### config.mk
export PLATFORM = asap7
export DESIGN_NAME = tick_scheduler
export DESIGN_NICKNAME = d
export VERILOG_FILES = /design/src/rtl/clkdiv_pkg.sv /design/src/rtl/tick_channel.sv /design/src/rtl/tick_scheduler.sv
export SDC_FILE = /design/constraint.sdc
export NUM_CORES = 1
export LEC_CHECK = 0
export BUFFER_PORTS_ARGS = -buffer_cell BUFx3_ASAP7_75t_R
export CAP_MARGIN = 15
export CORE_AREA = 1.2 1.2 28.1 33.6
export CORNER = BC
export CTS_BUF_LIST = BUFx2_ASAP7_75t_R BUFx4_ASAP7_75t_R BUFx8_ASAP7_75t_R
export CTS_CLUSTER_SIZE = 40
export DETAILED_ROUTE_END_ITERATION = 6
export DIE_AREA = 0 0 29.3 34.8
export HOLD_SLACK_MARGIN = 5.0
export PLACE_DENSITY = 0.57
export RECOVER_POWER = 50
export SLEW_MARGIN = 20
export SYNTH_ARGS = -nofsm -noshare
export SYNTH_HDL_FRONTEND = slang
export SYNTH_SLANG_ARGS = --single-unit
### constraint.sdc
# times in ps, capacitances in fF
create_clock -name clk_i -period 1170 [get_ports clk_i]
set_clock_uncertainty 20 [all_clocks]
set_input_delay 175.5 -clock clk_i [delete_from_list [all_inputs] [get_ports clk_i]]
set_output_delay 175.5 -clock clk_i [all_outputs]
set_load 5 [all_outputs]
### src/rtl/clkdiv_pkg.sv
// Shared definitions for the tick scheduler.
//   CD_CW        default divisor/counter width
//   CD_NCH       default number of tick channels
//   CD_DEF_DIVn  reset divisors for channels 0..3 (100 MHz master clock)
//   state_t      scheduler state encoding (ST_IDLE, ST_RUN, ST_PAUSED)
package clkdiv_pkg;

  localparam int CD_CW  = 32;
  localparam int CD_NCH = 4;

  localparam logic [CD_CW-1:0] CD_DEF_DIV0 = 32'd4;          // 25 MHz pixel enable
  localparam logic [CD_CW-1:0] CD_DEF_DIV1 = 32'd262144;     // ~381 Hz segment scan
  localparam logic [CD_CW-1:0] CD_DEF_DIV2 = 32'd200000;     // 500 Hz game tick
  localparam logic [CD_CW-1:0] CD_DEF_DIV3 = 32'd100000000;  // 1 Hz score tick

  typedef logic [1:0] state_t;

  localparam state_t ST_IDLE   = 2'd0;
  localparam state_t ST_RUN    = 2'd1;
  localparam state_t ST_PAUSED = 2'd2;

endpackage

### src/rtl/tick_channel.sv
// One tick channel: counter, divisor register, wrap detect and registered tick.
// Ports:
//   clk_i, clr_n_i  clock, async active-low reset (div returns to DEF_DIV)
//   en_i            count this cycle
//   clr_i           force counter to 0 and suppress the tick (idle/stop/resync)
//   apply_i         load apply_div_i into the divisor register
//   apply_div_i     divisor value to load
//   wrap_o          counter sits on its last value (div-1)
//   tick_o          one-cycle strobe, the cycle after a counted wrap
module tick_channel #(
  parameter int             CW      = 32,
  parameter logic [CW-1:0]  DEF_DIV = CW'(1)
) (
  input  logic          clk_i,
  input  logic          clr_n_i,
  input  logic          en_i,
  input  logic          clr_i,
  input  logic          apply_i,
  input  logic [CW-1:0] apply_div_i,
  output logic          wrap_o,
  output logic          tick_o
);

  logic [CW-1:0] cnt_q, cnt_d;
  logic [CW-1:0] div_q, div_d;
  logic [CW-1:0] last;
  logic          tick_q, tick_d;

  // A zero divisor behaves like one: wrap every counted cycle.
  assign last   = (div_q == '0) ? '0 : div_q - CW'(1);
  assign wrap_o = (cnt_q == last);

  always_comb begin
    cnt_d = cnt_q;
    if (clr_i) begin
      cnt_d = '0;
    end else if (en_i) begin
      cnt_d = wrap_o ? '0 : cnt_q + CW'(1);
    end
  end

  assign tick_d = en_i & wrap_o & ~clr_i;
  assign div_d  = apply_i ? apply_div_i : div_q;

  always_ff @(posedge clk_i or negedge clr_n_i) begin
    if (!clr_n_i) begin
      cnt_q  <= '0;
      div_q  <= DEF_DIV;
      tick_q <= 1'b0;
    end else begin
      cnt_q  <= cnt_d;
      div_q  <= div_d;
      tick_q <= tick_d;
    end
  end

  assign tick_o = tick_q;

endmodule

### src/rtl/tick_scheduler.sv
// Multi-channel clock-enable scheduler with run/pause/stop sequencing and a
// single-slot divisor write port. Optional macro TICK_RESYNC_EN adds resync_i.
// Ports:
//   clk_i        master clock (100 MHz)
//   clr_n_i      async active-low reset
//   start_i      IDLE->RUN, PAUSED->RUN
//   pause_i      RUN->PAUSED
//   stop_i       any state -> IDLE, counters cleared
//   cfg_valid_i  divisor write request; transfer when cfg_valid_i & cfg_ready_o
//   cfg_ready_o  write slot free
//   cfg_ch_i     target channel (>= NCH accepted and dropped)
//   cfg_div_i    new divisor
//   tick_o       one-cycle strobes, registered
//   running_o    high while in RUN
//   resync_i     (TICK_RESYNC_EN only) zero all counters while running
//
// state      | meaning
// ST_IDLE    | counters held at 0, no ticks, pending write applied at once
// ST_RUN     | counters advance, ticks on wrap, pending write applied at wrap
// ST_PAUSED  | counters frozen, no ticks, pending write held
module tick_scheduler
  import clkdiv_pkg::*;
#(
  parameter int            NCH      = CD_NCH,
  parameter int            CW       = CD_CW,
  parameter logic [CW-1:0] DEF_DIV0 = CD_DEF_DIV0,
  parameter logic [CW-1:0] DEF_DIV1 = CD_DEF_DIV1,
  parameter logic [CW-1:0] DEF_DIV2 = CD_DEF_DIV2,
  parameter logic [CW-1:0] DEF_DIV3 = CD_DEF_DIV3
) (
  input  logic           clk_i,
  input  logic           clr_n_i,
  input  logic           start_i,
  input  logic           pause_i,
  input  logic           stop_i,
  input  logic           cfg_valid_i,
  output logic           cfg_ready_o,
  input  logic [1:0]     cfg_ch_i,
  input  logic [CW-1:0]  cfg_div_i,
  output logic [NCH-1:0] tick_o,
  output logic           running_o
`ifdef TICK_RESYNC_EN
  ,input logic           resync_i
`endif
);

  localparam logic [4*CW-1:0] DEF_PACK = {DEF_DIV3, DEF_DIV2, DEF_DIV1, DEF_DIV0};

  state_t        st_q, st_d;
  logic          pend_q, pend_d;
  logic [1:0]    pch_q, pch_d;
  logic [CW-1:0] pdiv_q, pdiv_d;

  logic           resync;
  logic           run_en;
  logic           clr_cnt;
  logic [NCH-1:0] wrap;
  logic [NCH-1:0] apply;

`ifdef TICK_RESYNC_EN
  assign resync = resync_i;
`else
  assign resync = 1'b0;
`endif

  // The cycle that samples pause or stop no longer counts, so a paused
  // scheduler never emits a tick and resumes exactly where it stopped.
  assign run_en  = (st_q == ST_RUN) && !stop_i && !pause_i;
  assign clr_cnt = (st_q == ST_IDLE) || stop_i || (run_en && resync);

  always_comb begin
    st_d = st_q;
    if (stop_i) begin
      st_d = ST_IDLE;
    end else if (pause_i) begin
      if (st_q == ST_RUN) st_d = ST_PAUSED;
    end else if (start_i) begin
      if (st_q == ST_IDLE || st_q == ST_PAUSED) st_d = ST_RUN;
    end
    if (st_q != ST_IDLE && st_q != ST_RUN && st_q != ST_PAUSED) st_d = ST_IDLE;
  end

  always_comb begin
    pend_d = pend_q;
    pch_d  = pch_q;
    pdiv_d = pdiv_q;
    if (|apply) pend_d = 1'b0;
    if (cfg_valid_i && !pend_q && (int'(cfg_ch_i) < NCH)) begin
      pend_d = 1'b1;
      pch_d  = cfg_ch_i;
      pdiv_d = cfg_div_i;
    end
  end

  always_ff @(posedge clk_i or negedge clr_n_i) begin
    if (!clr_n_i) begin
      st_q   <= ST_IDLE;
      pend_q <= 1'b0;
      pch_q  <= '0;
      pdiv_q <= '0;
    end else begin
      st_q   <= st_d;
      pend_q <= pend_d;
      pch_q  <= pch_d;
      pdiv_q <= pdiv_d;
    end
  end

  for (genvar i = 0; i < NCH; i++) begin : g_ch
    // Outside IDLE the new divisor waits for this channel's own wrap so the
    // period in flight finishes with the old value.
    assign apply[i] = pend_q && (pch_q == 2'(i)) &&
                      ((st_q == ST_IDLE) || (run_en && wrap[i]));

    tick_channel #(
      .CW      (CW),
      .DEF_DIV (DEF_PACK[i*CW +: CW])
    ) u_ch (
      .clk_i       (clk_i),
      .clr_n_i     (clr_n_i),
      .en_i        (run_en),
      .clr_i       (clr_cnt),
      .apply_i     (apply[i]),
      .apply_div_i (pdiv_q),
      .wrap_o      (wrap[i]),
      .tick_o      (tick_o[i])
    );
  end

  assign running_o   = (st_q == ST_RUN);
  assign cfg_ready_o = ~pend_q;

endmodule

# After elaboration in Yosys (flattened, before gate mapping)
# Index checks and enable logic that the tools add are counted.
# op_classes
addsub	8
n_reduce_logical	39
bitwise	10
eq_ne	12
n_mux	24
# ops
cell	count
2-to-1 mux 32 bit	16
adder 32 x 1 -> 32 bit (second input constant)	4
equality test 32 bit	4
zero test 32 bit	4
subtractor 32 x 1 -> 32 bit (second input constant)	4
logical AND 1 bit	17
2-to-1 mux 2 bit	6
AND 1 bit	8
nonzero test 4 bit	2
equality test 2 bit (second input constant)	3
logical OR 1 bit	6
nonzero test 2 bit	3
equality test 2 x 1 -> 1 bit (second input constant)	2
zero test 2 bit	2
inequality test 4 x 1 -> 1 bit (second input constant)	1
OR reduction 4 bit	1
zero test 1 bit	3
AND reduction 3 bit	1
2-to-1 mux 1 bit	2
inequality test 2 x 1 -> 1 bit (second input constant)	1
inequality test 2 bit (second input constant)	1
NOT 1 bit	2
# totals
wordCells	109
inputBits	40
register_bits	297

# Depth between registers and ports, before layout
# Gate-level depths: netlist of run 1.
# logic_depth
word_depth	9
ltp_mapped	16
mapped_depth_nobuf	10

# Cells and area by module
# Synthesis of run 1 repeated with hierarchy kept, for this count alone.
# unflattened
hier_cells	2801
area_unflattened_um2	360.797
# by_module_without_submodules
module	instances	seq_area_each_um2	area_per_inst_um2	cells_each
tick_channel	4	24.640	83.733	656
tick_scheduler	1	14.026	25.865	177

# Worst setup path before layout of run 1
# No wires, ideal clock.
# synth_path
path_kind	input-to-reg
start	in pause_i
end	reg g_ch[0].u_ch.cnt_q[31]
cell_stages	9
required_ps	1135.4
path_buffers	0
setup_slack_ps	703.7
arrival_ps	431.6
path_cell_list	AO21x1 AND2x2 OR4x1 OR4x1 OR2x2 OR5x1 OR5x1 XOR2x2 AND2x2
# synth_between
elab_chain_len	3
# synth_rtl
element	line	rtl
from (decl)	tick_scheduler.sv:34	input logic pause_i,
zero test 1 bit	tick_scheduler.sv:68	assign run_en = (st_q == ST_RUN) && !stop_i && !pause_i;
logical AND 1 bit	tick_scheduler.sv:68	
nonzero test 2 bit (no source line)	n/a	
to (signal assigned)	tick_channel.sv:51	cnt_q <= cnt_d;
to (decl)	tick_channel.sv:24	logic [CW-1:0] cnt_q, cnt_d;
# Every way passes these cells.
# A chain may end at the register's enable or synchronous reset.

# Worst setup path in the final report of run 1
# layout_path
start	reg g_ch[3].u_ch.div_q[0]
end	reg g_ch[3].u_ch.div_q[10]
# layout_between
elab_chain_len	6
# layout_rtl
element	line	rtl
from (decl)	tick_channel.sv:25	logic [CW-1:0] div_q, div_d;
from (signal assigned)	tick_channel.sv:52	div_q <= div_d;
subtractor 32 x 1 -> 32 bit or zero test 32 bit (tied branches)	tick_channel.sv:30	assign last = (div_q == '0) ? '0 : div_q - CW'(1);
2-to-1 mux 32 bit *	tick_channel.sv:30	
equality test 32 bit *	tick_channel.sv:31	assign wrap_o = (cnt_q == last);
logical AND 1 bit *	tick_scheduler.sv:113	((st_q == ST_IDLE) || (run_en && wrap[i]));
logical OR 1 bit *	tick_scheduler.sv:113	
logical AND 1 bit *	tick_scheduler.sv:112	assign apply[i] = pend_q && (pch_q == 2'(i)) &&
# Every way passes the cells marked *; elsewhere a longest branch is shown, timed or not.

==> results of run 1 <==
==> layer usage <==
metal  global-route usage [%]  vias up  wire length (um)
M1                          -     9093                 -
M2                       22.5    14700              3180
M3                       21.7     1539              4670
M4                       2.02      194               716
M5                       2.47        2               300
M6                          0        2                 0
M7                          0        -                 1
==> cells by family (layout without fill, tap and decap cells) <==
group,after synthesis,in the layout,synth area share (%)
AOI/OAI and AO/OA,555,555,19.8
and+or+nand+nor,1133,1133,32.9
other,1,297,0.0131
buffers and inverters,336,268,6.35
DFF,297,297,33.6
xor gates and xnor gates,153,153,7.33
==> worst max-delay path, stage by stage (launching register included) <==
cell and delay (ps):
DFFASRHQNx1 67, AND4x1 92, NAND3x2 21, OR4x1 107
AO222x2 59, AO211x2 18, OR4x1 26, OR5x1 37
OAI22x1 15, BUFx3 40, OA21x2 32
==> area by class of cell <==
type / count / share of cell area, %
multi-input cells: 1841 / 56.4
inverters: 145 / 1.78
tie cells: 297 / 3.65
clock inverters: 11 / 0.229
well taps: 298 / 2.44
clock buffers: 55 / 2.42
repair buffers: 57 / 1.44
flip-flops and latches: 297 / 31.6
==> cell usage after synthesis, drive strengths merged, types with 6 or more instances <==
| cell type | n | area (um^2) |
|---|---|---|
| AND2 | 164 | 14.5 |
| AND3 | 233 | 20.4 |
| AND4 | 127 | 13.0 |
| AND5 | 64 | 7.99 |
| AO21 | 130 | 11.4 |
| AO22 | 8 | 1.05 |
| AO221 | 13 | 1.90 |
| AO31 | 19 | 4.43 |
| AO32 | 16 | 1.87 |
| AOI21 | 149 | 17.4 |
| AOI211 | 12 | 2.10 |
| AOI221 | 6 | 1.22 |
| BUF | 191 | 14.9 |
| DFFASRHQN | 297 | 113 |
| INV | 145 | 6.34 |
| NAND2 | 147 | 12.9 |
| NAND3 | 48 | 7.83 |
| NOR2 | 76 | 6.71 |
| NOR3 | 6 | 0.962 |
| OA21 | 86 | 8.78 |
| OA211 | 30 | 3.50 |
| OA31 | 12 | 2.62 |
| OAI21 | 50 | 5.83 |
| OR2 | 36 | 3.15 |
| OR3 | 110 | 9.62 |
| OR4 | 72 | 7.35 |
| OR5 | 50 | 5.83 |
| XNOR2 | 105 | 16.8 |
| XOR2 | 48 | 7.70 |
==> layout by cell type (no fill, tap or decap), types with 6 or more instances in the layout <==
master	n
DFFASRHQNx1	297
TIEHIx1	297
AND3x1	233
AND2x2	162
AOI21x1	149
NAND2x1	146
INVx1	145
AO21x1	130
AND4x1	127
OR3x1	110
XNOR2x2	105
OA21x2	86
NOR2x1	75
OR4x1	72
AND5x1	61
OR5x1	50
OAI21x1	50
XOR2x2	48
NAND3x1	47
BUFx8	45
BUFx3	41
OR2x2	36
OA211x2	30
BUFx2	23
AO31x2	19
AO32x1	16
AO221x1	13
OA31x2	12
AOI211x1	12
AO22x1	8
AOI221x1	6
NOR3x1	6
==> power groups by stage <==
| stage | Clock (mW) | Sequential, mW | Combinational [mW] |
|---|---|---|---|
| floorplan | 0 | 0.607 | 0.808 |
| global placement | 0 | 0.735 | 0.790 |
| CTS | 0.343 | 0.729 | 0.801 |
| finish | 0.337 | 0.731 | 0.806 |
| detailed placement | 0 | 0.735 | 0.799 |
| global route | 0.357 | 0.742 | 0.835 |
==> stage by stage <==
stage,power (mW),hold WS [ps]
floorplan,1.42,20.7
global placement,1.52,25.6
global route,1.93,27.4
detailed placement,1.53,25.2
finish,1.87,25.7
CTS,1.87,26.2
==> final timing paths <==
path,from,end,slack (ps),cells past startpoint
worst max-delay path,g_ch[3].u_ch.div_q[0]$_DFFE_PN0P_,g_ch[3].u_ch.div_q[10]$_DFFE_PN0P_,561,10
worst min-delay path,g_ch[1].u_ch.div_q[7]$_DFFE_PN0P_,g_ch[1].u_ch.div_q[7]$_DFFE_PN0P_,26,1
worst max register to register,g_ch[3].u_ch.div_q[0]$_DFFE_PN0P_,g_ch[3].u_ch.div_q[10]$_DFFE_PN0P_,561,10
worst min register to register,g_ch[1].u_ch.div_q[7]$_DFFE_PN0P_,g_ch[1].u_ch.div_q[7]$_DFFE_PN0P_,26,1
max in group asynchronous,clr_n_i,g_ch[0].u_ch.div_q[2]$_DFFE_PN1P_,639,3
min in group asynchronous,clr_n_i,g_ch[1].u_ch.cnt_q[12]$_DFFE_PN0P_,139,1
==> sequential cells by signal, summed over array words and instances (netlist names) <==
register / flops
pend_q: 1
pdiv_q: 32
g_ch.u_ch.cnt_q: 128
pch_q: 2
g_ch.u_ch.div_q: 128
g_ch.u_ch.tick_o: 4
st_q: 2
==> results.ini, run 1 <==
[run_status]
status = finished, final reports clean

[worst_hold_path]
hold_path_class = reg -> reg

[sta]
tightest_slew_ps = 315
finalCritPeriodShare_pct = 52.0
finalSetupTns_ps = 0
period_needed_ps = 609
finalSetupViolCount = 0
hold_violations = 0
max_slew_margin_pct = 1.67
slew_viol_final = 0
rsz0062_at_grt = no
max_freq_mhz = 1640
setup_slack_ps = 561

[layout]
antennaDiodeCount = 0
syn_to_final_growth_pct = 6.36
stdcell_count = 3001
drive_above_1_share_pct = 23.8
design_area_um2 = 356
nFillCells = 4443
nets = 2716
fin_util_pct = 41.3
seq_area_um2 = 113
multi_input_area_um2 = 201

[pwr]
combPwrFrac_pct = 43.0
sw_frac_of_total_pct = 42.2
clock_power_share_pct = 18.0
leakagePower_nw = 184
ir_drop_v = 0.00151
p_int_mw = 1.08
pwr_density_cell_nw_per_um2 = 5270
pwr-share-seq_pct = 39.0
switching_power_uw = 792

[synthesis]
ys_seq_area_share_pct = 33.6
synth_cell_types = 46
syn_avg_cell_area_um2 = 0.135
ys_ff_latch = 297
syn_area_um2 = 335
syn-instance-count = 2475
synthArstFlopShare_pct = 100
synth_warnings = 1
synth_ff_type = DFFASRHQNx1

[detailed_routing]
drt_iter0_markers = 741
wl_per_cell_um = 2.96
post_drt_via_cell_ratio = 8.52
post-route-drc-count = 0
final_antenna_net_count = 0
wirelength_um = 8870
vias = 25600
drt-pass1-iter-count = 4

[clocking]
path_clk_slew_ps = 12
ctsResizeCount = 0
cts_tree = built
cts_root_buffer = BUFx8
clkLatencyLatePin_ps = 66
ctsHoldBuffers = 0
cts_buffers = 37
post-cts-setup-buffer-count = 0
cts_buffer_depth = 3
htree_num_levels = 2
cts_num_sinks = 297

[placed_design]
place_inst = 2935
routabilityCongestion = 0.648
place_area_um2 = 347
dp_slack_ps = 580
hpwl_um = 6670
portBuffers = 45

[setup_path]
path_class = reg -> reg
worstPathMaxFanout = 52
cp-start-kind = register
end_kind = register
cp_data_required_time_ps = 1201
cp.arrival_ps = 640

[floorplanning]
dieArea_um2 = 1020
io-pin-count = 46
chipHeight_um = 34.8
num_rows = 119
core_um2 = 862
start_util_pct = 38.8
die_w_um = 29.3

[global_route]
track_usage_pct = 10.0
grt_pass1_vias = 22300
grt_max_degree = 78
overflow = 0
grt_pass1_wl_um = 13100

[run]
maxCapViolCount = 0

Power figures use the tool's default switching activity.
==> run 2: changes to the inputs <==
--- a/config.mk
+++ b/config.mk
@@ -5,16 +5,17 @@
 export SDC_FILE = /design/constraint.sdc
 export NUM_CORES = 1
 export LEC_CHECK = 0
+export ABC_AREA = 1
 export BUFFER_PORTS_ARGS = -buffer_cell BUFx3_ASAP7_75t_R
 export CAP_MARGIN = 15
-export CORE_AREA = 1.2 1.2 28.1 33.6
+export CORE_AREA = 1.2 1.2 28.2 33.8
 export CORNER = BC
 export CTS_BUF_LIST = BUFx2_ASAP7_75t_R BUFx4_ASAP7_75t_R BUFx8_ASAP7_75t_R
 export CTS_CLUSTER_SIZE = 40
 export DETAILED_ROUTE_END_ITERATION = 6
-export DIE_AREA = 0 0 29.3 34.8
+export DIE_AREA = 0 0 29.4 35
 export HOLD_SLACK_MARGIN = 5.0
-export PLACE_DENSITY = 0.57
+export PLACE_DENSITY = 0.59
 export RECOVER_POWER = 50
 export SLEW_MARGIN = 20
 export SYNTH_ARGS = -nofsm -noshare
==> constraint.sdc (replaced) <==
# times in ps, capacitances in fF
create_clock -name clk_i -period 560 [get_ports clk_i]
set_clock_uncertainty 20 [all_clocks]
set_input_delay 84 -clock clk_i [delete_from_list [all_inputs] [get_ports clk_i]]
set_output_delay 84 -clock clk_i [all_outputs]
set_load 5 [all_outputs]
==> results.ini, run 2 <==
[clocking]
path_clk_slew_ps = 12  ; about the same
post-cts-setup-buffer-count = 0  ; unchanged
cts_tree = built
htree_num_levels = 2  ; unchanged
clkLatencyLatePin_ps = 66  ; about the same
cts_num_sinks = 297  ; unchanged
cts_buffers = 36  ; -2.7%
cts_buffer_depth = 3  ; unchanged
cts_root_buffer = BUFx8

[sta]
period_needed_ps = 496  ; -113 ps
max_slew_margin_pct = 11.7  ; +10 points
max_freq_mhz = 2020  ; +23%
finalSetupViolCount = 0  ; unchanged
finalCritPeriodShare_pct = 88.6  ; +37 points
slew_viol_final = 0  ; unchanged
hold_violations = 0  ; unchanged
finalSetupTns_ps = 0  ; unchanged
rsz0062_at_grt = no
tightest_slew_ps = 282  ; -32.2 ps

[floorplanning]
io-pin-count = 46  ; unchanged
start_util_pct = 38.7  ; -0.070 points
core_um2 = 873  ; +1.2%
die_w_um = 29.4  ; +0.34%
chipHeight_um = 35  ; +0.57%
dieArea_um2 = 1030  ; +0.92%
num_rows = 120  ; +0.84%

[detailed_routing]
wirelength_um = 7650  ; -14%
final_antenna_net_count = 0  ; unchanged
m3WireLength_um = 4050  ; -13%
m2_length_um = 3020  ; -5.0%
routed-wl-m4_um = 446  ; -38%
top_layer = M5
wl_per_cell_um = 2.34  ; -21%
post-route-drc-count = 0  ; unchanged
vias = 22400  ; -12%
post_drt_via_cell_ratio = 6.85  ; -20%
drt-pass1-iter-count = 4  ; unchanged
drt_iter0_markers = 394  ; -47%

[synthesis]
yosysMostFrequentCell = NAND2x1
syn_avg_cell_area_um2 = 0.129  ; -4.8%
ys_seq_area_share_pct = 33.3  ; -0.35 points
yosys-top-cells-count = 484 x NAND2x1, 363 x NOR2x1, 339 x INVx1
synth_area_leaders = DFFASRHQNx1 33%, NAND2x1 13%, XOR2x2 10%, NOR2x1 9.4%, OAI21x1 6.8%
syn-instance-count = 2628  ; +6.2%
synth_top_area_share_pct = 33.3  ; -0.35 points
synth_top_area_cell = DFFASRHQNx1
synth_warnings = 1  ; unchanged
synth_cell_types = 41  ; -11%
ys_ff_latch = 297  ; unchanged
syn_area_um2 = 338  ; +1.1%
synth_ff_type = DFFASRHQNx1
synthArstFlopShare_pct = 100  ; unchanged

[layout]
drive_above_1_share_pct = 18.0  ; -5.8 points
syn_to_final_growth_pct = 8.56
reg_top3 = g_ch.u_ch.cnt_q: 128 flops, g_ch.u_ch.div_q: 128 flops, pdiv_q: 32 flops
nets = 2980  ; +9.7%
antennaDiodeCount = 0  ; unchanged
stdcell_count = 3269  ; +8.9%
design_area_um2 = 367  ; +3.2%
nFillCells = 4471  ; +0.63%
final_cell_mix = 483 x NAND2x1, 363 x NOR2x1, 339 x INVx1
final_common_cell = NAND2x1

[setup_path]
cp-start-kind = register
path_class = reg -> reg
worstPathMaxFanout = 24  ; -54%
rrSetupSlack_ps = 64  ; -497 ps
cp_data_required_time_ps = 589  ; -612 ps
r2r_end = g_ch[1].u_ch.div_q[19]$_DFFE_PN0P_
r2r_cells = 17  ; +7
regToRegStartpoint = g_ch[1].u_ch.div_q[0]$_DFFE_PN0P_
cp.arrival_ps = 525  ; -115 ps
end_kind = register

[placed_design]
routabilityCongestion = 0.611  ; -5.8%
portBuffers = 45  ; unchanged
place_inst = 3201  ; +9.1%
hpwl_um = 6050  ; -9.3%
place_area_um2 = 358  ; +3.1%

[pwr]
power.total_mw = 4.51  ; +140%
ir_drop_v = 0.00324  ; +120%
leakagePower_nw = 193  ; +5.0%
pwr_density_cell_nw_per_um2 = 12300  ; +130%

[worst_hold_path]
min_from = pause_i
min_path_cells = 2  ; +1
min_to = st_q[1]$_DFFE_PN0P_
hold_path_class = in -> reg

[global_route]
grt_pass1_wl_um = 11600  ; -12%
track_usage_pct = 8.88  ; -1.2 points
grt_max_degree = 90  ; +15%
grt_pass1_vias = 20600  ; -7.6%
overflow = 0  ; unchanged

[run_status]
status = finished, final reports clean

[run]
maxCapViolCount = 0  ; unchanged

==> run 2: stage by stage <==
step	hold WS (ps)	setup slack, ps	utilization, %
2_1_floorplan	19.4	157	-
3_5_place_dp	21.8	82.0	41.0
4_1_cts	5.49	78.8	42.1
3_3_place_gp	22.0	87.5	41.0
6_report	14.6	63.9	42.1
5_1_grt	8.89	54.1	42.1
==> run 2: area by class of cell <==
type	count	area (um^2)	share of cell area [%]
inverters	339	14.8	4.04
flip-flops and latches	297	113	30.7
tie cells	297	13.0	3.54
clock buffers	54	8.94	2.43
repair buffers	75	6.84	1.86
clock inverters	12	0.758	0.206
well taps	301	8.78	2.39
multi-input cells	1894	201	54.9
==> run 2: how the worst max path moves through the flow <==
stage | start | endpoint | slack, ps | cells after the start
finish | g_ch[1].u_ch.div_q[0]$_DFFE_PN0P_ | g_ch[1].u_ch.div_q[19]$_DFFE_PN0P_ | 64 | 17
global route | g_ch[1].u_ch.div_q[0]$_DFFE_PN0P_ | g_ch[1].u_ch.div_q[19]$_DFFE_PN0P_ | 54 | 18
CTS | g_ch[1].u_ch.div_q[0]$_DFFE_PN0P_ | g_ch[1].u_ch.div_q[19]$_DFFE_PN0P_ | 79 | 18
detailed placement | g_ch[1].u_ch.div_q[0]$_DFFE_PN0P_ | g_ch[1].u_ch.div_q[18]$_DFFE_PN1P_ | 82 | 18
global placement | g_ch[3].u_ch.div_q[0]$_DFFE_PN0P_ | pend_q$_DFFE_PN0P_ | 88 | 16
floorplan | g_ch[3].u_ch.div_q[0]$_DFFE_PN0P_ | g_ch[3].u_ch.div_q[31]$_DFFE_PN0P_ | 157 | 18
==> run 2: repair_timing <==
item	CTS	global route
hold buffers	0	1
endpoints found under the hold margin	0	23
resized for setup	0	0
==> run 2: worst max-delay path, cell delays in order (launching register included) <==
cell         delay, ps
DFFASRHQNx1         64
NAND2x2             20
NOR2x2              24
NAND2x2             18
NOR2x2              24
NAND3x2             48
BUFx6f              34
NAND2x1             15
XOR2x2              23
NAND2x1             10
NOR2x1              11
NAND2x1             11
NOR2x1              10
NAND2x1             14
OAI21x1             13
AND2x4              36
BUFx3               40
OAI21x1             13
==> run 2: logic make-up after synthesis <==
kind of cell,after synthesis,synth area share (%)
buffers and inverters,436,7.15
flip-flops,297,33.3
other,1,0.0129
XOR/XNOR,234,11.1
AND/OR/NAND/NOR,1217,33.5
AO/OA/AOI/OAI,443,14.9
==> run 2: layer usage <==
metal  vias to the layer above  track usage (%)
M2                       12800             20.7
M6                           0                0
M4                          91             1.49
M3                         857             19.4
M7                           -                0
M1                        8646                -
M5                           0             1.26
==> run 2: report_power, final <==
part / internal (mW) / switching [mW]
Combinational: 1.07 / 1.43
Sequential: 0.903 / 0.387
Clock: 0.412 / 0.302
==> run 3: changes to the inputs <==
--- a/config.mk
+++ b/config.mk
@@ -15,7 +15,7 @@
 export DETAILED_ROUTE_END_ITERATION = 6
 export DIE_AREA = 0 0 29.4 35
 export HOLD_SLACK_MARGIN = 5.0
-export PLACE_DENSITY = 0.59
+export PLACE_DENSITY = 0.57
 export RECOVER_POWER = 50
 export SLEW_MARGIN = 20
 export SYNTH_ARGS = -nofsm -noshare
==> constraint.sdc (replaced) <==
# times in ps, capacitances in fF
create_clock -name clk_i -period 460 [get_ports clk_i]
set_clock_uncertainty 20 [all_clocks]
set_input_delay 69 -clock clk_i [delete_from_list [all_inputs] [get_ports clk_i]]
set_output_delay 69 -clock clk_i [all_outputs]
set_load 5 [all_outputs]
==> results.ini, run 3 (synthesis gave the netlist of run 2 again) <==
[placed_design]
portBuffers = 45  ; unchanged
place_area_um2 = 361  ; +0.98%
place_inst = 3237  ; +1.1%
dp_slack_ps = 18.6  ; -63.4 ps
hpwl_um = 6230  ; +3.0%
routabilityCongestion = 0.608  ; -0.51%

[global_route]
grt_pass1_wl_um = 11900  ; +2.7%
top_usage_layer = M2
gr-usage-m4_pct = 1.55  ; +0.056 points
grtUsagem3_pct = 20.2  ; +0.75 points
track_usage_pct = 9.15  ; +0.28 points
overflow = 0  ; unchanged
m2_usage_pct = 21.1  ; +0.36 points
grt_pass1_vias = 21100  ; +2.1%
grt_max_degree = 77  ; -14%

[layout]
drive_above_1_share_pct = 20.1  ; +2.1 points
fin_util_pct = 42.8  ; +0.71 points
design_area_um2 = 373  ; +1.7%
final_cell_mix = 482 x NAND2x1, 362 x NOR2x1, 338 x INVx1
antennaDiodeCount = 0  ; unchanged
seq_area_um2 = 113  ; unchanged
reg_top3 = g_ch.u_ch.cnt_q: 128 flops, g_ch.u_ch.div_q: 128 flops, pdiv_q: 32 flops
syn_to_final_growth_pct = 10.4
stdcell_count = 3343  ; +2.3%
final_common_cell = NAND2x1
multi_input_area_um2 = 202  ; about the same
nets = 3054  ; +2.5%
nFillCells = 4556  ; +1.9%

[clocking]
cts_buffer_depth = 3  ; unchanged
htree_num_levels = 2  ; unchanged
path_clk_slew_ps = 12  ; about the same
cts_tree = built
cts_buffers = 37  ; +2.8%
clkLatencyLatePin_ps = 67  ; about the same
cts_root_buffer = BUFx8
cts_num_sinks = 297  ; unchanged

[sta]
tightest_slew_ps = 278  ; -4.20 ps
period_needed_ps = 447  ; -48.8 ps
rsz0062_at_grt = no
finalCritPeriodShare_pct = 97.2  ; +8.7 points
finalSetupTns_ps = 0  ; unchanged
finalSetupViolCount = 0  ; unchanged
hold_violations = 0  ; unchanged
setup_slack_ps = 12.7  ; -51.2 ps
slew_viol_final = 0  ; unchanged
max_slew_margin_pct = 13.1  ; +1.3 points
max_freq_mhz = 2240  ; +11%

[detailed_routing]
vias = 22800  ; +1.9%
wirelength_um = 7910  ; +3.3%
final_antenna_net_count = 0  ; unchanged
m2_length_um = 3080  ; +2.1%
post-route-drc-count = 0  ; unchanged
drt-pass1-iter-count = 4  ; unchanged
post_drt_via_cell_ratio = 6.83  ; -0.32%
drt_iter0_markers = 489  ; +24%
routed-wl-m4_um = 472  ; +5.8%
m3WireLength_um = 4200  ; +3.6%
wl_per_cell_um = 2.36  ; +1.1%

[run]
maxCapViolCount = 0  ; unchanged

[floorplanning]
dieArea_um2 = 1030  ; unchanged
start_util_pct = 38.7  ; unchanged
io-pin-count = 46  ; unchanged
num_rows = 120  ; unchanged
chipHeight_um = 35  ; unchanged
core_um2 = 873  ; unchanged
die_w_um = 29.4  ; unchanged

[pwr]
leakagePower_nw = 199  ; +3.0%
pwr-share-seq_pct = 27.2  ; -1.4 points
sw_frac_of_total_pct = 47.1  ; +0.057 points
clock_power_share_pct = 15.4  ; -0.4 points
combPwrFrac_pct = 57.4  ; +1.8 points
ir_drop_v = 0.00388  ; +20%
switching_power_mw = 2.62  ; +24%
pwr_density_cell_nw_per_um2 = 14900  ; +21%
p_int_mw = 2.94  ; +23%

[setup_path]
cp-start-kind = register
end_kind = register
cp_data_required_time_ps = 491  ; -98 ps
path_class = reg -> reg
cp.arrival_ps = 478  ; -47 ps
worstPathMaxFanout = 39  ; +63%

[worst_hold_path]
hold_path_class = in -> reg

[run_status]
status = finished, final reports clean

-- run 3: routing by layer --
layer  share of wire, %  up-vias
M1                    -     8794
M2                   39    13000
M3                   53      889
M4                  6.0      100
M5                  1.9        2
M6                0.038        0
M7                    0        -
-- run 3: final timing paths --
path / startpoint / endpoint / slack (ps) / depth (start not counted)
max reg2reg: g_ch[0].u_ch.div_q[1]$_DFFE_PN0P_ / g_ch[0].u_ch.div_q[23]$_DFFE_PN0P_ / 13 / 17
min reg2reg: g_ch[1].u_ch.cnt_q[6]$_DFFE_PN0P_ / g_ch[1].u_ch.cnt_q[6]$_DFFE_PN0P_ / 24 / 1
min: cfg_ch_i[1] / pch_q[1]$_DFFE_PN0P_ / 11 / 3
min in group asynchronous: clr_n_i / g_ch[3].u_ch.div_q[8]$_DFFE_PN1P_ / 27 / 3
max: g_ch[0].u_ch.div_q[1]$_DFFE_PN0P_ / g_ch[0].u_ch.div_q[23]$_DFFE_PN0P_ / 13 / 17
max in group asynchronous: clr_n_i / g_ch[0].u_ch.div_q[2]$_DFFE_PN1P_ / 226 / 4
-- run 3: cell type report --
cell class	instances	share of cell area, %
clock inverter	12	0.219
sequential	297	30.2
tap	301	2.35
tie	297	3.48
timing repair buffer	148	3.50
multi-input combinational	1894	54.0
inverter	339	3.97
clock buffer	55	2.33
-- run 3: power by group through the flow --
stage	registers (mW)	clock network [mW]	logic [mW]
global route	1.53	0.910	3.33
CTS	1.52	0.873	3.20
floorplan	1.40	0	2.89
detailed placement	1.53	0	3.18
finish	1.51	0.859	3.20
global placement	1.53	0	3.17
-- run 3: worst max-delay path, stage by stage (launching register included) --
cell and delay (ps):
DFFASRHQNx1 49, NAND2x1 20, NOR2x1 20, NAND2x1 28
NOR2x2 26, NAND3x1 22, BUFx3 34, OAI21x1 24
XOR2x2 29, NOR2x1 8, NAND2x1 9, NOR2x1 9
NAND2x1 16, NOR3x1 18, OAI21x1 17, BUFx6f 28
NAND2x1 15, OAI21x1 8
-- run 3: repair_timing --
item	CTS	global route
resized for setup	0	3
setup endpoints to repair	0	26
setup buffers	0	2
endpoints found under the hold margin	54	0
hold buffers	37	0
-- run 3: metrics by stage --
stage               hold slack, ps  total power [mW]
floorplan                     19.4              4.30
global placement              23.1              4.70
detailed placement            23.5              4.71
CTS                           5.09              5.59
global route                  6.66              5.78
finish                        11.2              5.57
